Note: the PDK is modified. The flow below ran on ASAP7 with modified .lib files, in which the cells' delays, pin capacitances and power were randomly rescaled. The results are therefore not those of the original ASAP7. The other PDK files (.lef, .gds, wire RC) are unchanged.

==> src/rtl/led_seq_pkg.sv <==
// Shared types and constants for the LED sequencer: mode encodings, start patterns,
// speed-level width and the prescaler counter width.
package led_seq_pkg;

  typedef enum logic [1:0] {
    ModeShl    = 2'd0,
    ModeShr    = 2'd1,
    ModeFill   = 2'd2,
    ModeBounce = 2'd3
  } mode_e;

  localparam int unsigned SpeedW = 2;
  // Wide enough to hold a period of 2^26.
  localparam int unsigned CntW   = 27;

  localparam logic [7:0] StartShl    = 8'h01;
  localparam logic [7:0] StartShr    = 8'h80;
  localparam logic [7:0] StartFill   = 8'h00;
  localparam logic [7:0] StartBounce = 8'h01;

  function automatic logic [7:0] start_pattern(input mode_e m);
    logic [7:0] p;
    unique case (m)
      ModeShl:    p = StartShl;
      ModeShr:    p = StartShr;
      ModeFill:   p = StartFill;
      ModeBounce: p = StartBounce;
      default:    p = StartShl;
    endcase
    return p;
  endfunction

endpackage

==> src/rtl/tick_prescaler.sv <==
// Step-rate prescaler: counts 0..period-1 while run is high and strobes tick on the
// last count. clr restarts the count from 0 regardless of run.
module tick_prescaler
  import led_seq_pkg::*;
(
  input  logic            clk,
  input  logic            rs,
  input  logic            run,
  input  logic            clr,
  input  logic [CntW-1:0] period,
  output logic            tick
);

  logic [CntW-1:0] count_q, count_d;

  assign tick = run && (count_q == period - CntW'(1));

  always_comb begin
    count_d = count_q;
    if (clr) begin
      count_d = '0;
    end else if (tick) begin
      count_d = '0;
    end else if (run) begin
      count_d = count_q + CntW'(1);
    end
  end

  always_ff @(posedge clk) begin
    if (rs) begin
      count_q <= '0;
    end else begin
      count_q <= count_d;
    end
  end

endmodule

==> src/rtl/led_seq_ctrl.sv <==
// LED pattern sequencer: mode FSM, pattern register and button edge detection, stepping
// on a prescaled tick whose period halves with each speed level.
module led_seq_ctrl
  import led_seq_pkg::*;
#(
  parameter int unsigned TICK_DIV = 25_000_000
) (
  input  logic              clk,
  input  logic              rs,
  input  logic              btn_mode,
  input  logic              btn_speed,
  input  logic              run,
  output logic [7:0]        led,
  output logic [1:0]        mode,
  output logic [SpeedW-1:0] speed,
  output logic              tick
);

  mode_e             mode_q, mode_d;
  logic [7:0]        led_q, led_d;
  logic [SpeedW-1:0] speed_q, speed_d;
  logic              dir_left_q, dir_left_d;
  logic              btn_mode_q, btn_speed_q;
  logic              mode_edge, speed_edge;
  logic [CntW-1:0]   period;

  assign mode_edge  = btn_mode & ~btn_mode_q;
  assign speed_edge = btn_speed & ~btn_speed_q;
  assign period     = CntW'(TICK_DIV) >> speed_q;

  tick_prescaler u_prescaler (
    .clk    (clk),
    .rs     (rs),
    .run    (run),
    .clr    (mode_edge | speed_edge),
    .period (period),
    .tick   (tick)
  );

  always_comb begin
    mode_d     = mode_q;
    led_d      = led_q;
    speed_d    = speed_q;
    dir_left_d = dir_left_q;

    if (speed_edge) begin
      speed_d = speed_q + SpeedW'(1);
    end

    // A mode change takes priority over a pattern step in the same cycle.
    if (mode_edge) begin
      unique case (mode_q)
        ModeShl:    mode_d = ModeShr;
        ModeShr:    mode_d = ModeFill;
        ModeFill:   mode_d = ModeBounce;
        ModeBounce: mode_d = ModeShl;
        default:    mode_d = ModeShl;
      endcase
      led_d      = start_pattern(mode_d);
      dir_left_d = 1'b1;
    end else if (tick) begin
      unique case (mode_q)
        ModeShl:  led_d = {led_q[6:0], led_q[7]};
        ModeShr:  led_d = {led_q[0], led_q[7:1]};
        ModeFill: led_d = (led_q == 8'hFF) ? 8'h00 : {led_q[6:0], 1'b1};
        ModeBounce: begin
          led_d = dir_left_q ? {led_q[6:0], 1'b0} : {1'b0, led_q[7:1]};
          if (led_d == 8'h80) begin
            dir_left_d = 1'b0;
          end else if (led_d == 8'h01) begin
            dir_left_d = 1'b1;
          end
        end
        default: led_d = led_q;
      endcase
    end
  end

  // Button history resets to 1 so a button held through reset gives no edge.
  always_ff @(posedge clk) begin
    if (rs) begin
      mode_q      <= ModeShl;
      led_q       <= StartShl;
      speed_q     <= '0;
      dir_left_q  <= 1'b1;
      btn_mode_q  <= 1'b1;
      btn_speed_q <= 1'b1;
    end else begin
      mode_q      <= mode_d;
      led_q       <= led_d;
      speed_q     <= speed_d;
      dir_left_q  <= dir_left_d;
      btn_mode_q  <= btn_mode;
      btn_speed_q <= btn_speed;
    end
  end

  assign led   = led_q;
  assign mode  = mode_q;
  assign speed = speed_q;

endmodule

==> config.mk <==
export PLATFORM = asap7
export DESIGN_NAME = led_seq_ctrl
export DESIGN_NICKNAME = d
export VERILOG_FILES = /design/src/rtl/led_seq_pkg.sv /design/src/rtl/tick_prescaler.sv /design/src/rtl/led_seq_ctrl.sv
export SDC_FILE = /design/constraint.sdc
export NUM_CORES = 1
export LEC_CHECK = 0
export ABC_AREA = 1
export BC_NLDM_LIB_FILES = /design/modified/asap7sc7p5t_AO_RVT_FF_nldm_211120.lib /design/modified/asap7sc7p5t_INVBUF_RVT_FF_nldm_220122.lib /design/modified/asap7sc7p5t_OA_RVT_FF_nldm_211120.lib /design/modified/asap7sc7p5t_SIMPLE_RVT_FF_nldm_211120.lib /design/modified/asap7sc7p5t_SEQ_RVT_FF_nldm_220123.lib
export BUFFER_PORTS_ARGS = -buffer_cell BUFx2_ASAP7_75t_R
export CORE_MARGIN = 1.2
export CORE_UTILIZATION = 45
export CORNER = BC
export CTS_CLUSTER_SIZE = 25
export DETAILED_ROUTE_END_ITERATION = 6
export PLACE_DENSITY = 0.61
export SKIP_LAST_GASP = 1
export SYNTH_ARGS = -nofsm -noshare
export SYNTH_HDL_FRONTEND = slang
export SYNTH_SLANG_ARGS = --single-unit
==> constraint.sdc <==
# times in ps, capacitances in fF
create_clock -name clk -period 360 [get_ports clk]
set_input_delay 54 -clock clk [delete_from_list [all_inputs] [get_ports clk]]
set_output_delay 54 -clock clk [all_outputs]
set_load 10 [all_outputs]
==> asap7_excerpts/config.mk <==
# Excerpt of asap7/config.mk
# The design's config.mk overrides what is set with ?=.
export DONT_USE_CELLS          = *x1p*_ASAP7* *xp*_ASAP7*
export DONT_USE_CELLS          += SDF* ICG*
export IO_PLACER_H             ?= M4
export IO_PLACER_V             ?= M5
export MIN_ROUTING_LAYER       ?= M2
export MIN_CLK_ROUTING_LAYER   ?= M4
export MAX_ROUTING_LAYER       ?= M7
==> asap7_excerpts/tech.lef <==
# Excerpt of asap7/lef/asap7_tech_1x_201209.lef
LAYER M2
  TYPE ROUTING ;
  DIRECTION HORIZONTAL ;
  WIDTH 0.018 ;
  PITCH 0.045 0.036 ;
END M2
LAYER M3
  TYPE ROUTING ;
  DIRECTION VERTICAL ;
  PITCH 0.036 ;
  WIDTH 0.018 ;
END M3
LAYER M4
  TYPE ROUTING ;
  DIRECTION HORIZONTAL ;
  PITCH 0.048 ;
  WIDTH 0.024 ;
END M4
LAYER M5
  TYPE ROUTING ;
  DIRECTION VERTICAL ;
  PITCH 0.048 ;
  WIDTH 0.024 ;
END M5
LAYER M6
  TYPE ROUTING ;
  DIRECTION HORIZONTAL ;
  PITCH 0.064 ;
  WIDTH 0.032 ;
END M6
LAYER M7
  TYPE ROUTING ;
  DIRECTION VERTICAL ;
  PITCH 0.064 ;
  WIDTH 0.032 ;
  TYPE ROUTING ;
  DIRECTION VERTICAL ;
END M7
# Excerpt of asap7/lef/asap7sc7p5t_28_R_1x_220121a.lef
SITE asap7sc7p5t
  CLASS CORE ;
  SIZE 0.054 BY 0.270 ;
END asap7sc7p5t
==> asap7_excerpts/setRC.tcl <==
# Excerpt of asap7/setRC.tcl
# Resistance in kohm and capacitance in fF, per um of wire. Final timing uses extracted values instead.
set_layer_rc -layer M2 -resistance 4.62311E-02 -capacitance 1.84542E-01
set_layer_rc -layer M3 -resistance 3.63251E-02 -capacitance 1.53955E-01
set_layer_rc -layer M4 -resistance 2.03083E-02 -capacitance 1.89434E-01
set_layer_rc -layer M5 -resistance 1.93005E-02 -capacitance 1.71593E-01
set_layer_rc -layer M6 -resistance 1.18619E-02 -capacitance 1.76146E-01
set_layer_rc -layer M7 -resistance 1.25311E-02 -capacitance 1.47030E-01
set_wire_rc -signal -resistance 3.23151E-02 -capacitance 1.73323E-01
set_wire_rc -clock -resistance 5.13971E-02 -capacitance 1.44549E-01
==> asap7_excerpts/modified/cells.lib <==
/* modified .lib (not the original values) */
/* Excerpt of the modified library that the flow read. It holds, for a selection of cell families,
   the type with the most total area after synthesis (run 1). It also covers part of the worst setup
   path after synthesis (run 1). Delay tables are given for some arcs of that path, cut to the rows
   and columns near its slews and loads. Further tables are examples, with their first few index
   points only. All files have the units and conditions of the first. Everything else is left out.
   */
/* /design/modified/asap7sc7p5t_AO_RVT_FF_nldm_211120.lib (modified) */
library (asap7sc7p5t_AO_RVT_FF_nldm_211120) {
  delay_model : table_lookup;
  capacitive_load_unit (1,ff);
  leakage_power_unit : "1pW";
  time_unit : "1ps";
  voltage_unit : "1V";
  nom_voltage : 0.77;
  lu_table_template (delay_template_7x7_x1) {
    variable_1 : input_net_transition;
    variable_2 : total_output_net_capacitance;
  }
  cell (AO21x1_ASAP7_75t_R) {
    area : 0.08748;
    leakage_power () {
      value : 56.5904;
    }
    pin (Y) {
      direction : output;
      function : "(A1 * A2) + (B)";
      max_capacitance : 46.08;
      timing () {
        related_pin : "A1";
        timing_sense : positive_unate;
        timing_type : combinational;
        cell_rise (delay_template_7x7_x1) {
          index_1 ("5, 10, 20");
          index_2 ("0.72, 1.44");
          values ( \
            "24.9802, 29.5885", \
            "26.7589, 31.3747", \
            "29.7038, 34.404" \
          );
        }
      }
    }
    pin (A1) {
      direction : input;
      capacitance : 0.520807;
    }
    pin (A2) {
      direction : input;
      capacitance : 0.532705;
    }
    pin (B) {
      direction : input;
      capacitance : 0.532949;
    }
  }
}
/* /design/modified/asap7sc7p5t_INVBUF_RVT_FF_nldm_220122.lib (modified) */
library (asap7sc7p5t_INVBUF_RVT_FF_nldm_211120) {
  lu_table_template (delay_template_7x7_x1) {
    variable_1 : input_net_transition;
    variable_2 : total_output_net_capacitance;
  }
  cell (BUFx2_ASAP7_75t_R) {
    area : 0.0729;
    leakage_power () {
      value : 49.5778;
    }
    pin (Y) {
      direction : output;
      function : "A";
      max_capacitance : 92.16;
    }
    pin (A) {
      direction : input;
      capacitance : 0.54819;
    }
  }
  cell (BUFx6f_ASAP7_75t_R) {
    area : 0.1458;
    pin (Y) {
      direction : output;
      function : "A";
      max_capacitance : 184.32;
      timing () {
        related_pin : "A";
        timing_sense : positive_unate;
        timing_type : combinational;
        cell_rise (delay_template_7x7_x1) {
          index_1 ("20, 40, 80");
          index_2 ("2.88, 5.76, 11.52");
          values ( \
            "18.0427, 20.0601, 23.5111", \
            "22.141, 24.215, 27.7525", \
            "27.4561, 29.6532, 33.3088" \
          );
        }
      }
    }
    pin (A) {
      direction : input;
      capacitance : 1.2665;
    }
  }
  cell (INVx1_ASAP7_75t_R) {
    area : 0.04374;
    leakage_power () {
      value : 25.4406;
    }
    pin (Y) {
      direction : output;
      function : "!A";
      max_capacitance : 46.08;
      timing () {
        related_pin : "A";
        timing_sense : negative_unate;
        timing_type : combinational;
        cell_fall (delay_template_7x7_x1) {
          index_1 ("10, 20");
          index_2 ("0.72, 1.44, 2.88");
          values ( \
            "6.79699, 9.12722, 13.0752", \
            "8.55761, 11.6842, 16.5127" \
          );
        }
      }
    }
    pin (A) {
      direction : input;
      capacitance : 0.55381;
    }
  }
  cell (INVx4_ASAP7_75t_R) {
    area : 0.08748;
    pin (Y) {
      direction : output;
      function : "!A";
      max_capacitance : 184.32;
      timing () {
        related_pin : "A";
        timing_sense : negative_unate;
        timing_type : combinational;
        cell_rise (delay_template_7x7_x1) {
          index_1 ("40, 80");
          index_2 ("2.88, 5.76, 11.52");
          values ( \
            "12.7514, 17.2971, 24.4441", \
            "17.0908, 23.299, 32.784" \
          );
        }
      }
    }
    pin (A) {
      direction : input;
      capacitance : 2.10057;
    }
  }
}
/* /design/modified/asap7sc7p5t_OA_RVT_FF_nldm_211120.lib (modified) */
library (asap7sc7p5t_OA_RVT_FF_nldm_211120) {
  lu_table_template (delay_template_7x7_x1) {
    variable_1 : input_net_transition;
    variable_2 : total_output_net_capacitance;
  }
  cell (OAI21x1_ASAP7_75t_R) {
    area : 0.11664;
    leakage_power () {
      value : 108.974;
    }
    pin (Y) {
      direction : output;
      function : "(!A1 * !A2) + (!B)";
      max_capacitance : 46.08;
      timing () {
        related_pin : "A1";
        timing_sense : negative_unate;
        timing_type : combinational;
        cell_rise (delay_template_7x7_x1) {
          index_1 ("5, 10, 20");
          index_2 ("0.72, 1.44");
          values ( \
            "9.91133, 12.4021", \
            "11.8684, 14.32", \
            "15.1345, 18.1669" \
          );
        }
      }
    }
    pin (A1) {
      direction : input;
      capacitance : 1.07811;
    }
    pin (A2) {
      direction : input;
      capacitance : 0.93866;
    }
    pin (B) {
      direction : input;
      capacitance : 1.19963;
    }
  }
}
/* /design/modified/asap7sc7p5t_SIMPLE_RVT_FF_nldm_211120.lib (modified) */
library (asap7sc7p5t_SIMPLE_RVT_FF_nldm_250407) {
  lu_table_template (delay_template_7x7) {
    variable_1 : input_net_transition;
    variable_2 : total_output_net_capacitance;
  }
  power_lut_template (power_template_7x7) {
    variable_1 : input_transition_time;
    variable_2 : total_output_net_capacitance;
  }
  cell (AND3x4_ASAP7_75t_R) {
    area : 0.20412;
    cell_leakage_power : 129.71;
    leakage_power () {
      value : 129.71;
    }
    pin (Y) {
      direction : output;
      function : "(A * B * C)";
      max_capacitance : 184.32;
      timing () {
        related_pin : "A";
        timing_sense : positive_unate;
        timing_type : combinational;
        cell_rise (delay_template_7x7) {
          index_1 ("10, 20");
          index_2 ("2.88, 5.76, 11.52");
          values ( \
            "27.5755, 31.589, 38.2476", \
            "31.3397, 35.3369, 41.99" \
          );
        }
      }
    }
    pin (A) {
      direction : input;
      capacitance : 1.36743;
    }
    pin (B) {
      direction : input;
      capacitance : 1.31129;
    }
    pin (C) {
      direction : input;
      capacitance : 1.356;
    }
  }
  cell (NAND2x1_ASAP7_75t_R) {
    area : 0.08748;
    cell_leakage_power : 46.7346;
    leakage_power () {
      value : 46.7346;
    }
    pin (Y) {
      direction : output;
      function : "(!A) + (!B)";
      max_capacitance : 46.08;
      timing () {
        related_pin : "B";
        timing_sense : negative_unate;
        timing_type : combinational;
        cell_fall (delay_template_7x7) {
          index_1 ("40, 80");
          index_2 ("1.44, 2.88");
          values ( \
            "15.4702, 21.912", \
            "18.5336, 27.1738" \
          );
        }
      }
      internal_power () {
        related_pin : "B";
        rise_power (power_template_7x7) {
          index_1 ("5, 10");
          index_2 ("0.72, 1.44, 2.88");
          values ( \
            "0.170935, 0.186887, 0.201483", \
            "0.155903, 0.169743, 0.185841" \
          );
        }
      }
    }
    pin (A) {
      direction : input;
      capacitance : 0.884764;
    }
    pin (B) {
      direction : input;
      capacitance : 0.886051;
    }
  }
  cell (NOR2x1_ASAP7_75t_R) {
    area : 0.08748;
    cell_leakage_power : 48.6253;
    leakage_power () {
      value : 48.6253;
    }
    pin (Y) {
      direction : output;
      function : "(!A * !B)";
      max_capacitance : 46.08;
      timing () {
        related_pin : "B";
        timing_sense : negative_unate;
        timing_type : combinational;
        cell_fall (delay_template_7x7) {
          index_1 ("20, 40");
          index_2 ("0.72, 1.44, 2.88, 5.76");
          values ( \
            "12.2463, 15.8828, 21.6983, 31.2907", \
            "15.4515, 20.1785, 27.8103, 39.6902" \
          );
        }
      }
      internal_power () {
        related_pin : "B";
        rise_power (power_template_7x7) {
          index_1 ("5, 10, 20");
          index_2 ("0.72, 1.44");
          values ( \
            "0.442911, 0.453146", \
            "0.43153, 0.440019", \
            "0.429519, 0.433826" \
          );
        }
      }
    }
    pin (A) {
      direction : input;
      capacitance : 1.20928;
    }
    pin (B) {
      direction : input;
      capacitance : 1.22565;
    }
  }
  cell (OR2x2_ASAP7_75t_R) {
    area : 0.08748;
    cell_leakage_power : 71.5553;
    leakage_power () {
      value : 71.5553;
    }
    pin (Y) {
      direction : output;
      function : "(A) + (B)";
      max_capacitance : 92.16;
      timing () {
        related_pin : "A";
        timing_sense : positive_unate;
        timing_type : combinational;
        cell_rise (delay_template_7x7) {
          index_1 ("5, 10");
          index_2 ("1.44, 2.88, 5.76");
          values ( \
            "24.9965, 29.1182, 36.3844", \
            "27.7277, 31.8388, 39.1185" \
          );
        }
      }
    }
    pin (A) {
      direction : input;
      capacitance : 0.574119;
    }
    pin (B) {
      direction : input;
      capacitance : 0.572042;
    }
  }
  cell (XOR2x2_ASAP7_75t_R) {
    area : 0.16038;
    cell_leakage_power : 100.941;
    leakage_power () {
      value : 100.941;
    }
    pin (Y) {
      direction : output;
      function : "(A * !B) + (!A * B)";
      max_capacitance : 92.16;
      timing () {
        related_pin : "A";
        timing_sense : non_unate;
        timing_type : combinational;
        cell_rise (delay_template_7x7) {
          index_1 ("5, 10, 20");
          index_2 ("1.44, 2.88");
          values ( \
            "25.818, 28.7075", \
            "27.458, 30.3521", \
            "30.3102, 33.2067" \
          );
        }
      }
    }
    pin (A) {
      direction : input;
      capacitance : 0.91616;
    }
    pin (B) {
      direction : input;
      capacitance : 0.995201;
    }
  }
}
/* /design/modified/asap7sc7p5t_SEQ_RVT_FF_nldm_220123.lib (modified) */
library (asap7sc7p5t_SEQ_RVT_FF_nldm_220123) {
  lu_table_template (delay_template_7x7) {
    variable_1 : input_net_transition;
    variable_2 : total_output_net_capacitance;
  }
  power_lut_template (passive_power_template_7x1) {
    variable_1 : input_transition_time;
  }
  cell (DFFHQNx1_ASAP7_75t_R) {
    area : 0.2916;
    leakage_power () {
      value : 143.163;
    }
    pin (QN) {
      direction : output;
      function : "IQN";
      max_capacitance : 46.08;
      timing () {
        related_pin : "CLK";
        timing_sense : non_unate;
        timing_type : rising_edge;
        cell_fall (delay_template_7x7) {
          index_1 ("5, 10, 20");
          index_2 ("0.72, 1.44, 2.88, 5.76");
          values ( \
            "47.3649, 52.6098, 61.1013, 74.1255", \
            "49.6066, 54.8561, 63.3496, 76.3724", \
            "53.5977, 58.8487, 67.3332, 80.3602" \
          );
        }
      }
    }
    pin (CLK) {
      direction : input;
      capacitance : 0.54289;
      internal_power () {
        when : "(!D * !QN)";
        fall_power (passive_power_template_7x1) {
          index_1 ("5, 10, 20");
          values ( \
            "0.416065, 0.412706, 0.409717" \
          );
        }
      }
    }
    pin (D) {
      direction : input;
      capacitance : 0.646204;
    }
    ff (IQN,IQNN) {
      clocked_on : "CLK";
      next_state : "!D";
    }
  }
}
(results with the modified .lib)
# After elaboration in Yosys (flattened, before gate mapping)
# Cells that the tools add are included.
# op_classes
eq_ne	10
reduce_logical	9
n_mul	0
n_bitwise	5
n_div	0
magnitude_cmp	0
addsub	3
n_mux	10
shift	1
# ops
op	count
$mux W8	4
$pmux W8 S4	1
$add A27 B1 Y27 const B	1
$eq A27 B27 Y1	1
$shr A25 B2 Y27 const A	1
$sub A27 B1 Y27 const B	1
$pmux W8 S3	1
$eq A8 B8 Y1 const B	2
$eq A2 B2 Y1 const B	4
$eq A8 B1 Y1 const B	1
$pmux W2 S4	1
$eq A2 B1 Y1 const B	2
$logic_not A2 Y1	2
$reduce_bool A2 Y1	2
$reduce_or A2 Y1	2
$reduce_and A3 Y1	1
$reduce_or A3 Y1	1
$add A2 B1 Y2 const B	1
$and A1 B1 Y1	2
$mux W1	2
$mux W2	1
$not A1 Y1	2
$logic_and A1 B1 Y1	1
$or A1 B1 Y1	1
# totals
latch_bits	0
ramBits	0
output_inout_bits	13
mem_bits_ro	0
reg_bits	42
input_bits	5
word_cells	45
memories	0

# Logic depth before layout (Yosys ltp)
# Gate-level depths: netlist (run 1).
# depth
ltp_word	7
depth_mapped	12
ltp_nobuf	12

# Modules after synthesis
# Synthesis (run 1) repeated with hierarchy kept, for this count alone.
# unflattened
cells_unflattened	561
hier_area_um2	65.216
# by_module_without_submodules
mod	cells_per_inst	seq_area_each_um2	n_inst	area_each_um2
tick_prescaler	373	7.873	1	45.723
led_seq_ctrl	188	4.374	1	19.493

# Worst setup path before layout (run 1)
# No wires, ideal clock.
# synth_timing
path_kind	register to register
startpoint	register speed_q[1] (netlist: speed[1])
endpoint	register u_prescaler.count_q[11]
stages_incl_launch_ff	12
t_required_ps	337.4
period_less_slack_ps	331.6
t_arrival_ps	308.9
setup_slack_ps	28.4
setup_time_ps	22.6
path_buffers	1
path_cell_list	DFFHQNx1 > INVx2 > NAND2x1 > NAND2x1 > INVx1 > NAND3x1 > NOR2x1 > NAND3x2 > NAND2x2 > INVx4 > BUFx6f > AND3x4
# synth_via
elab_chain_cells	5
# synth_lines
item	line_no	source
start: declaration	led_seq_ctrl.sv:21	logic [SpeedW-1:0] speed_q, speed_d;
start signal: assignment	led_seq_ctrl.sv:91	speed_q <= speed_d;
$shr A25 B2 Y27	led_seq_ctrl.sv:29	assign period = CntW'(TICK_DIV) >> speed_q;
$sub A27 B1 Y27	tick_prescaler.sv:16	assign tick = run && (count_q == period - CntW'(1));
$eq A27 B27 Y1	tick_prescaler.sv:16	
$logic_and A1 B1 Y1	tick_prescaler.sv:16	
$reduce_or A3 Y1 (no line)	-	
end signal: assignment	tick_prescaler.sv:33	count_q <= count_d;
end: declaration	tick_prescaler.sv:14	logic [CntW-1:0] count_q, count_d;
# Every way passes these cells.
# A chain may end at the register's enable or synchronous reset.

# Worst setup path after layout (run 1)
# layout_timing
startpoint	register speed_q[1] (netlist: speed[1])
endpoint	output port tick
# layout_via
elab_chain_cells	4
# layout_lines
item	line_no	source
$shr A25 B2 Y27	led_seq_ctrl.sv:29	
$sub A27 B1 Y27	tick_prescaler.sv:16	
$eq A27 B27 Y1	tick_prescaler.sv:16	
$logic_and A1 B1 Y1	tick_prescaler.sv:16	
end: declaration	led_seq_ctrl.sv:16	output logic tick
# Every way passes these cells.

# Cells and area after synthesis (run 1), for the excerpt's cell types
# synth_cells_by_type
cell_type	count	area_um2
DFFHQNx1	42	12.247
NAND2x1	98	8.573
NOR2x1	68	5.949
OAI21x1	36	4.199
INVx1	83	3.630
AND3x4	13	2.654
XOR2x2	11	1.764
AO21x1	11	0.962
BUFx2	13	0.948
BUFx6f	3	0.437
OR2x2	3	0.262
INVx4	1	0.087
other types (16)	86	11.402
total	468	53.115

# Cell delays on the worst setup path before layout (run 1)
# No wires, ideal clock.
# synth_launch
path_kind	register to register
launch_clk_at_ps	0.0
# synth_path_arcs
cell_type	arc	edges	in_slew_ps	fanout	load_cap_fF	arc_delay_ps
DFFHQNx1	CLK -> QN	rise -> fall	0.0	2	2.33	55.6
INVx2	A -> Y	fall -> rise	32.2	6	16.20	39.0
NAND2x1	B -> Y	rise -> fall	60.4	2	1.71	18.5
NAND2x1	A -> Y	fall -> rise	25.9	1	0.55	16.3
INVx1	A -> Y	rise -> fall	16.6	1	1.16	9.7
NAND3x1	A -> Y	fall -> rise	11.5	1	1.23	13.4
NOR2x1	B -> Y	rise -> fall	25.7	1	2.37	21.2
NAND3x2	A -> Y	fall -> rise	25.2	10	12.43	37.2
NAND2x2	B -> Y	rise -> fall	62.2	6	8.16	30.0
INVx4	A -> Y	fall -> rise	41.0	4	5.51	17.0
BUFx6f	A -> Y	rise -> rise	20.8	10	11.39	23.6
AND3x4	A -> Y	rise -> rise	17.8	1	0.65	27.4
# synth_path_end
t_arrival_ps	308.9
t_required_ps	337.4
setup_slack_ps	28.4

(results with the modified .lib)
==> results of run 1 <==
[cell type report]
cell class | instances | area share, %
multi-input cells | 317 | 58.5
flip-flops and latches | 42 | 20.5
inverters | 90 | 7.06
repair buffers | 59 | 8.82
well taps | 78 | 3.80
clock buffers | 6 | 0.974
clock inverters | 2 | 0.317
[synth_stat cells]
| cell type | n |
|---|---|
| DFFHQNx1 | 42 |
| NOR3x1 | 5 |
| AND4x1 | 3 |
| XOR2x2 | 11 |
| INVx2 | 5 |
| OR2x2 | 3 |
| OR4x1 | 1 |
| INVx1 | 83 |
| NOR2x1 | 68 |
| OAI22x1 | 9 |
| BUFx2 | 13 |
| NAND2x2 | 5 |
| INVx5 | 1 |
| AND2x2 | 8 |
| BUFx12f | 2 |
| NOR2x2 | 3 |
| NAND3x1 | 27 |
| OA21x2 | 5 |
| NAND3x2 | 1 |
| NAND2x1 | 98 |
| AO21x1 | 11 |
| AND3x4 | 13 |
| BUFx6f | 3 |
| INVx4 | 1 |
| BUFx3 | 1 |
| OAI21x1 | 36 |
| OR3x1 | 2 |
| AND3x1 | 8 |
[registers in the layout, indices dropped and copies added (netlist names)]
register / count
led: 8
speed: 2
mode: 2
dir_left_q: 1
u_prescaler.count_q: 27
btn_mode_q: 1
btn_speed_q: 1
[metrics by stage]
step	utilization (%)	hold WS (ps)	instance area (um2)	setup TNS, ps
5_1_grt	52.6	21.0	59.9	-1.02
4_1_cts	50.4	22.0	57.3	0
2_1_floorplan	-	65.0	53.1	0
3_5_place_dp	49.0	75.0	55.7	0
3_3_place_gp	49.0	75.9	55.7	0
6_report	52.6	22.8	59.9	0
[final timing paths]
check | startpoint | to | slack, ps | depth (start not counted)
worst max-delay path | speed[1] | tick | 10 | 9
worst min-delay path | btn_mode | btn_mode_q | 23 | 2
worst min register to register | u_prescaler.count_q[7] | u_prescaler.count_q[7] | 76 | 2
worst max register to register | speed[1] | u_prescaler.count_q[17] | 19 | 12
[power breakdown]
group          internal, uW  switching (uW)  total [uW]
Combinational          10.5            27.5        38.1
Clock                  29.2            67.1        96.3
Sequential              101            2.58         103
[timing repair]
action / in CTS / in global routing
gates cloned: 0 / 1
pin swaps: 1 / 9
setup buffers: 6 / 23
resized for setup: 10 / 11
setup endpoints to repair: 1 / 1
[kinds of logic (layout without fill, tap and decap cells)]
logic type,after synthesis,count (layout),synth area share [%]
DFF,42,42,23.1
and+or+nand+nor,245,245,49.0
xor gates and xnor gates,11,11,3.32
buffers and inverters,109,157,11.5
AOI/OAI and AO/OA,61,61,13.1
[critical path, cell delays in order, from the launching register on]
cell	delay, ps
DFFHQNx1	65
BUFx6f	26
BUFx3	22
NAND2x2	14
NAND2x2	11
NAND3x1	22
NOR2x2	18
NAND3x2	23
INVx4	14
BUFx12f	22
[routing by layer]
| metal | global-route usage [%] | wire length, um | vias up |
|---|---|---|---|
| M5 | 1.74 | 20 | 2 |
| M6 | 0 | 0 | 2 |
| M1 | - | - | 1520 |
| M3 | 14.5 | 488 | 94 |
| M7 | 0 | 0 | - |
| M4 | 1.47 | 42 | 25 |
| M2 | 15.1 | 404 | 1877 |
==> results.md, run 1 <==
- Period utilization: 97.2%
- Die X: 13.3 um
- Routed WL per cell: 1.61 um
- Clock Sinks: 42
- Maximum buffer depth of the clock tree: 2
- Multi-input gate area: 35.0 um2
- Seq. cell area: 12.3 um2
- Skew-Pair Late Insertion Delay: 53 ps
- Vias in the first global route: 3,382
- WS Path Type: reg2out
- Dominant cells by area after synthesis: DFFHQNx1 23%, NAND2x1 16%, NOR2x1 11%
- Post-synthesis sequential area ratio: 23.1%
- Post-Layout Cell Count: 594
- Filler Cells Inserted: 609
- Largest net degree at the start of global routing: 23
- First-pass GRT wire length: 1.57 mm
- Via count: 3,520
- Worst VDD drop: 0.00214 V
- Gp weighted congestion: 0.562
- Critical-path maximum fanout: 8
- Syn avg cell area: 0.113 um2
- Synth Warn #: 1
- Cells after Synth: 468
- Initial Util: 46.7%
- Status: finished clean
- Setup slack at placement: 29.8 ps
- Yosys top cell area share: 23.1%
- Tmin final: 350 ps
- Drt first pass iters: 4
- DRC: 0
- CTS tree: built
- Final WS setup: 10.2 ps
- Distinct cells, synth: 28
- Gr ovfl total: 0
- Fmax: 2860 MHz
- Share of cells above drive strength 1: 25.0%
- Die ar.: 176 um2
- CTS hold repair buffers: 0
- Post-layout nets: 520
- Worst-Margin Slew: 87.0 ps
- # port buffers: 17
- Critical Path End Type: output pin
- Antenna diodes: 0
- DIE HEIGHT: 13.3 um
- Ports: 18
- Final Max Tran Viols: 0
- Hold Vio Cnt, Final: 0
- Power density cells: 3970 nW/um2
- Startpoint types: flip-flop
- Final Power: 238 uW
- Post-Syn Area: 53.1 um2
- HP Class: in2reg
- Initial drt markers: 40
- Final WL: 956 um
- Vias/cell: 5.93
- Placed Cells: 556
- Area growth from synthesis to layout: 12.7%
- Critical path required time: 306 ps
- CTS H-Tree Depth: 2
- Remaining antenna violation count: 0
- Clock skew: 3.96 ps
- Clk slew on worst S/H paths: 24 ps
- #FFs+latches synth: 42
- WP data arrival: 296 ps
- Clock tree root buffer cell: BUFx4
- TritonCTS Buffers: 5
- Highest-count cells in the layout ignoring fill and taps: 96 x NAND2x1, 83 x INVx1, 68 x NOR2x1
- Post-DP HPWL: 750 um
- Final setup viols: 0
- Rel. slew slack: 72.8%
- Syn Nets: 473
- Core area: 114 um2
- # rows: 39
- Gr usage total: 6.81%
- Maximum Capacitance Violations: 0
- Lkg Pwr: 0.0314 uW
- Yosys top cell by area: DFFHQNx1
- Commonest non-fill, non-tap cell in the layout: NAND2x1
Power figures use the tool's default switching activity.
==> inputs of run 2 (changes only) <==
ABC_AREA = 0   (was 1)
BUFFER_PORTS_ARGS = unset   (was -buffer_cell BUFx2_ASAP7_75t_R)
DONT_BUFFER_PORTS = 1   (was unset)
PLACE_DENSITY = 0.59   (was 0.61)
(results with the modified .lib)
==> results.md, run 2 <==
- Rel. slew slack: 73.5% (+0.70 points)
- Yosys top cell by area: DFFHQNx1
- First-pass GRT wire length: 1.04 mm (-34%)
- Dominant cells by area after synthesis: DFFHQNx1 34%, AND2x4 5.7%, NAND2x1 5.6%
- Reg2Reg Launch Point: u_prescaler.count_q[25]
- WHS: 8.83 ps (-14.0 ps)
- Largest stage delay, worst path: 65 ps (about the same)
- Routed WL per cell: 1.68 um (+4.6%)
- Maximum Capacitance Violations: 0 (unchanged)
- DIE HEIGHT: 11.3 um (-15%)
- Failing checks: setup timing
- Period utilization: 118% (+21 points)
- Vias in the first global route: 2,293 (-32%)
- Critical-path maximum fanout: 2 (-6)
- Final Max Tran Viols: 0 (unchanged)
- Part of the total power dissipated in the clock network: 37.9% (-2.6 points)
- WHS Path Cells: 1 (-1)
- Final core occ: 57.5% (+4.8 points)
- Critical Path End Type: output pin
- Remaining antenna violation count: 0 (unchanged)
- Highest-count cells in the layout ignoring fill and taps: 55 x BUFx3, 42 x DFFHQNx1, 22 x INVx1
- CP max-delay cell: DFFHQNx1
- Switching portion of total power: 38.6% (-2.3 points)
- Post-DP HPWL: 493 um (-34%)
- Post-Layout Inst Area: 44.0 um2 (-27%)
- # port buffers: 0 (-17)
- Core area: 76.5 um2 (-33%)
- Combinational share of power: 14.7% (-1.3 points)
- Clock Sinks: 42 (unchanged)
- Initial drt markers: 21 (-48%)
- Lkg Pwr: 0.0254 uW (-19%)
- WP buf/inv: 4 (unchanged)
- Seq pwr share: 47.3% (+3.8 points)
- Final WS setup: -65.4 ps (-75.6 ps)
- Largest net degree at the start of global routing: 14 (-39%)
- Final WL: 660 um (-31%)
- Reg2Reg Depth: 11 (-1)
- Initial Util: 47.0% (+0.25 points)
- Most used flip-flop cell after synthesis: DFFHQNx1
- Die X: 11.3 um (-15%)
- RR Endpoint: led[7]
- Ports: 18 (unchanged)
- Worst Hold Endpoint: btn_mode_q
- Final setup viols: 36 (+36)
- Clock skew: 5.78 ps (+1.82 ps)
- Top-count cell post-synth: DFFHQNx1
- DP Area: 40.9 um2 (-27%)
- CTS tree: built
- Area growth from synthesis to layout: 22.4%
- Drt first pass iters: 4 (unchanged)
- Power density cells: 4940 nW/um2 (+24%)
- Startpoint types: flip-flop
- Hold Vio Cnt, Final: 0 (unchanged)
- Distinct cells, synth: 36 (+29%)
- Commonest non-fill, non-tap cell in the layout: BUFx3
- Post-Syn Area: 35.9 um2 (-32%)
- Final Power: 217 uW (-8.7%)
- HP Class: in2reg
- Clock tree root buffer cell: BUFx2
- Worst hold path startpoint: rs
- Status: finished, violations left
- Gr usage total: 6.38% (-0.42 points)
- Die ar.: 128 um2 (-27%)
- DR WL M3: 293 um (-40%)
- Vias/cell: 6.54 (+10%)
- Tmin final: 425 ps (+75.6 ps)
- Share of cells above drive strength 1: 49.1% (+24 points)
- CP top delay family: simple AND/OR/NAND/NOR gates
- Largest reg by FF count: u_prescaler.count_q
- R2r setup slk: -44 ps (-63 ps)
- Maximum buffer depth of the clock tree: 2 (unchanged)
- # rows: 32 (-18%)
- WL M4: 50 um (+19%)
- Internal power: 133 uW (-5.1%)
- Synth top cells by count: 42 x DFFHQNx1, 24 x INVx1, 23 x NAND2x1
- RSZ-0062 raised after global routing: yes
- Post-Layout Cell Count: 392 (-34%)
- Syn Nets: 277 (-41%)
- Worst-Margin Slew: 84.8 ps (-2.23 ps)
- Worst VDD drop: 0.00160 V (-25%)
- Critical path required time: 306 ps (about the same)
- Post-synthesis sequential area ratio: 34.1% (+11 points)
- Largest register FFs: 27 (unchanged)
- TritonCTS Buffers: 5 (unchanged)
- Switching power total: 83.7 uW (-14%)
- CP dominant cell by count: OR4x1
- Clk slew on worst S/H paths: 38 ps (+14 ps)
- Antenna diodes: 0 (unchanged)
- Placed Cells: 368 (-34%)
- DRC: 0 (unchanged)
- Syn avg cell area: 0.132 um2 (+16%)
- WP data arrival: 371 ps (+76 ps)
- WS Path Type: reg2out
- Worst path cell trace: INVx1 > OR4x1 > OR4x1 > OR3x1 > OR4x1 > BUFx6f > INVx3 > BUFx6f
- CTS H-Tree Depth: 2 (unchanged)
- Via count: 2,564 (-27%)
- #FFs+latches synth: 42 (unchanged)
- Synth Warn #: 1 (unchanged)
- Post-synth ARST share: 0% (unchanged)
- Wl on M2: 304 um (-25%)
- Gr ovfl total: 0 (unchanged)
- Fmax: 2350 MHz (-18%)
- Post-layout nets: 332 (-36%)
- Yosys top cell area share: 34.1% (+11 points)
- Gp weighted congestion: 0.575 (+2.4%)
- Skew-Pair Late Insertion Delay: 49 ps (-4 ps)
- Cells after Synth: 272 (-42%)
## run 2: cell count changes after synthesis, moves of 12 or more
cell / before / now
OAI21x1: 36 / 7
AND3x4: 13 / 0
AND3x1: 8 / 20
NAND3x1: 27 / 1
AND2x4: 0 / 14
INVx1: 83 / 24
NOR2x1: 68 / 8
OR4x1: 1 / 15
NAND2x1: 98 / 23
## run 2: power by group through the flow
stage               sequential (uW)  combinational [uW]  clock, uW
global route                    103                33.2       88.8
global placement                107                28.4          0
detailed placement              107                28.4          0
finish                          103                32.0       82.3
floorplan                       107                25.8          0
CTS                             103                31.9       84.3
## run 2: routing by layer
metal | vias up | share of wire (%) | GRT usage (%)
M1 | 1035 | - | -
M2 | 1401 | 46 | 16.2
M3 | 116 | 44 | 11.6
M4 | 12 | 7.6 | 1.88
M5 | 0 | 1.7 | 1.36
M6 | 0 | 0 | 0
M7 | - | 0 | 0
## run 2: what timing repair did
action,CTS,global route
resized for setup,15,12
pin swaps,14,12
cloned,3,0
endpoints found under the hold margin,2,0
setup buffers,9,3
hold buffers,1,0
endpoints found under the setup margin,37,37
## run 2: through the flow
| step | setup WS (ps) | TNS (ps) |
|---|---|---|
| final | -65.4 | -628 |
| after global routing | -76.5 | -950 |
| after CTS | -63.3 | -420 |
| after detailed placement | -18.3 | -441 |
| after global placement | -15.8 | -327 |
| after floorplan | -40.2 | -1033 |
## run 2: layout make-up
| type | count | area [um2] |
|---|---|---|
| flip-flops and latches | 42 | 12.2 |
| clock buffers | 6 | 0.437 |
| fillers | 406 | 32.6 |
| repair buffers | 70 | 7.04 |
| multi-input cells | 182 | 21.0 |
| inverters | 26 | 1.22 |
| clock inverters | 2 | 0.190 |
| well taps | 64 | 1.87 |
## run 2: cell families after synthesis
logic type	synth area share [%]
buffers and inverters	9.29
XOR/XNOR	7.59
AND/OR/NAND/NOR	35.2
flip-flops	34.1
AO/OA/AOI/OAI	13.8
## run 2: how the worst max path moves through the flow
stage | start | depth (start not counted) | slack, ps | endpoint
5_1_grt | u_prescaler.count_q[25] | 8 | -77 | tick
3_5_place_dp | u_prescaler.count_q[25] | 8 | -18 | tick
4_1_cts | u_prescaler.count_q[25] | 8 | -63 | tick
2_1_floorplan | u_prescaler.count_q[0] | 6 | -40 | u_prescaler.count_q[11]
6_report | u_prescaler.count_q[25] | 8 | -65 | tick
3_3_place_gp | u_prescaler.count_q[25] | 8 | -16 | tick
==> inputs of run 3 (changes only) <==
ABC_CLOCK_PERIOD_IN_PS = 360   (was unset)
PLACE_DENSITY = unset   (was 0.59)
PLACE_DENSITY_LB_ADDON = 0.12   (was unset)
SKIP_CTS_REPAIR_TIMING = 1   (was unset)
(results with the modified .lib)
==> results.md, run 3 (synthesis gave the netlist of run 2 again) <==
- Status: finished, violations left
- Failing checks: setup timing
- RR Endpoint: u_prescaler.count_q[11]
- Crit path launch: u_prescaler.count_q[25]
- Largest register FFs: 27 (unchanged)
- Final WL: 640 um (-3.0%)
- WHS: 11.4 ps (+2.60 ps)
- Highest-count cells in the layout ignoring fill and taps: 58 x BUFx3, 42 x DFFHQNx1, 22 x INVx1
- Part of the total power dissipated in the clock network: 35.4% (-2.5 points)
- Core area: 76.5 um2 (unchanged)
- Combinational share of power: 15.3% (+0.6 points)
- TritonCTS Buffers: 5 (unchanged)
- CTS tree: built
- DRC: 0 (unchanged)
- Maximum Capacitance Violations: 0 (unchanged)
- Post-layout nets: 331 (-0.30%)
- Clk slew on worst S/H paths: 32 ps (-6 ps)
- Seq pwr share: 49.3% (+2.0 points)
- Remaining antenna violation count: 0 (unchanged)
- Initial Util: 47.0% (unchanged)
- Worst setup path endpoint: tick
- Area growth from synthesis to layout: 20.1%
- Final Power: 208 uW (-4.0%)
- RSZ-0062 raised after global routing: yes
- Clock skew: 3.75 ps (-2.03 ps)
- Hold Vio Cnt, Final: 0 (unchanged)
- WP data arrival: 367 ps (-4 ps)
- DIE HEIGHT: 11.3 um (unchanged)
- Commonest non-fill, non-tap cell in the layout: BUFx3
- Worst VDD drop: 0.00138 V (-14%)
- Critical-path maximum fanout: 7 (+5)
- Gp weighted congestion: 0.538 (-6.5%)
- Critical Path End Type: output pin
- Largest reg by FF count: u_prescaler.count_q
- Gr ovfl total: 0 (unchanged)
- CTS H-Tree Depth: 2 (unchanged)
- Ports: 18 (unchanged)
- Seq. cell area: 12.2 um2 (unchanged)
- Clock Sinks: 42 (unchanged)
- Setup slack at placement: -20.3 ps (-2.07 ps)
- Skew-Pair Late Insertion Delay: 47 ps (-2 ps)
- HP Class: in2reg
- WHS Path Cells: 1 (unchanged)
- Maximum buffer depth of the clock tree: 2 (unchanged)
- Post-Layout Inst Area: 43.2 um2 (-1.8%)
- Die X: 11.3 um (unchanged)
- Final Max Tran Viols: 0 (unchanged)
- First-pass GRT wire length: 1.04 mm (unchanged)
- Gr usage total: 6.30% (-0.079 points)
- DP Area: 41.1 um2 (+0.43%)
- # rows: 32 (unchanged)
- Setup TNS: -246 ps (+382 ps)
- Lkg Pwr: 0.0246 uW (-3.2%)
- Drt first pass iters: 3 (-1)
- Initial drt markers: 65 (+210%)
- Internal power: 131 uW (-1.5%)
- Tmin final: 421 ps (-4.06 ps)
- Clock tree root buffer cell: BUFx2
- Antenna diodes: 0 (unchanged)
- Period utilization: 117% (-1.1 points)
- Largest net degree at the start of global routing: 18 (+4)
- Multi-input gate area: 20.6 um2 (-1.7%)
- Startpoint types: flip-flop
- Fmax: 2370 MHz (+0.96%)
- Switching portion of total power: 36.9% (-1.6 points)
- Critical path required time: 306 ps (about the same)
- Final WS setup: -61.3 ps (+4.06 ps)
- WS Path Type: reg2out
- Routed WL per cell: 1.64 um (-2.5%)
- Post-DP HPWL: 480 um (-2.7%)
- Reg2Reg Launch Point: u_prescaler.count_q[25]
- Via count: 2,448 (-4.5%)
- Reg2Reg Depth: 9 (-2)
- Final setup viols: 33 (-8.3%)
- Vias in the first global route: 2,287 (-0.26%)
- Switching power total: 76.9 uW (-8.1%)
- # port buffers: 0 (unchanged)
- Worst-Margin Slew: 85.5 ps (+0.682 ps)
- Die ar.: 128 um2 (unchanged)
- Rel. slew slack: 73.3% (-0.21 points)
- Share of cells above drive strength 1: 46.6% (-2.5 points)
- Power density cells: 4830 nW/um2 (-2.3%)
- Filler Cells Inserted: 401 (-1.2%)
- R2r setup slk: -10 ps (+34 ps)
- Vias/cell: 6.28 (-4.0%)
[run 3: cell count changes in the layout (fill, tap and decap cells not counted), sizes merged]
cell and delta:
INV -2
[run 3: power by group through the flow]
stage | clock [uW] | combinational [uW] | sequential, uW
6_report | 73.7 | 31.9 | 103
4_1_cts | 75.4 | 28.2 | 103
3_3_place_gp | 0 | 28.1 | 107
2_1_floorplan | 0 | 25.8 | 107
5_1_grt | 79.4 | 33.4 | 103
3_5_place_dp | 0 | 28.1 | 107
[run 3: routing by layer]
metal | wire (um) | GRT usage [%] | up-vias
M3 | 285 | 10.9 | 88
M7 | 0 | 0 | -
M5 | 15 | 1.52 | 0
M2 | 299 | 16.4 | 1311
M4 | 40 | 2.01 | 17
M1 | - | - | 1032
M6 | 0 | 0 | 0
[run 3: area by class of cell]
type | count | area share [%]
Inverter | 26 | 2.84
Multi-Input combinational cell | 182 | 47.7
Tap cell | 64 | 4.32
Clock buffer | 7 | 1.18
Timing Repair Buffer | 69 | 15.6
Sequential cell | 42 | 28.4
[run 3: how the worst min path moves through the flow]
stage                                   to                   start  slack (ps)
finish                         btn_speed_q                      rs          11
global placement                  speed[1]                      rs          49
detailed placement                 mode[1]                      rs          50
floorplan           u_prescaler.count_q[2]  u_prescaler.count_q[2]          64
global route                   btn_speed_q                      rs           7
CTS                                mode[1]                      rs          -6
[run 3: worst max-delay path, cell delays in order, from the launching register on]
cell	delay, ps
DFFHQNx1	63
INVx1	12
OR4x1	48
OR4x1	50
OR3x1	41
OR4x1	54
BUFx6f	24
INVx3	7
BUFx6f	18
[run 3: per-stage QoR]
step                util, %  std cells
global route           56.4        390
detailed placement     53.7        370
finish                 56.4        390
global placement       53.7        370
floorplan                 -        272
CTS                    54.3        377
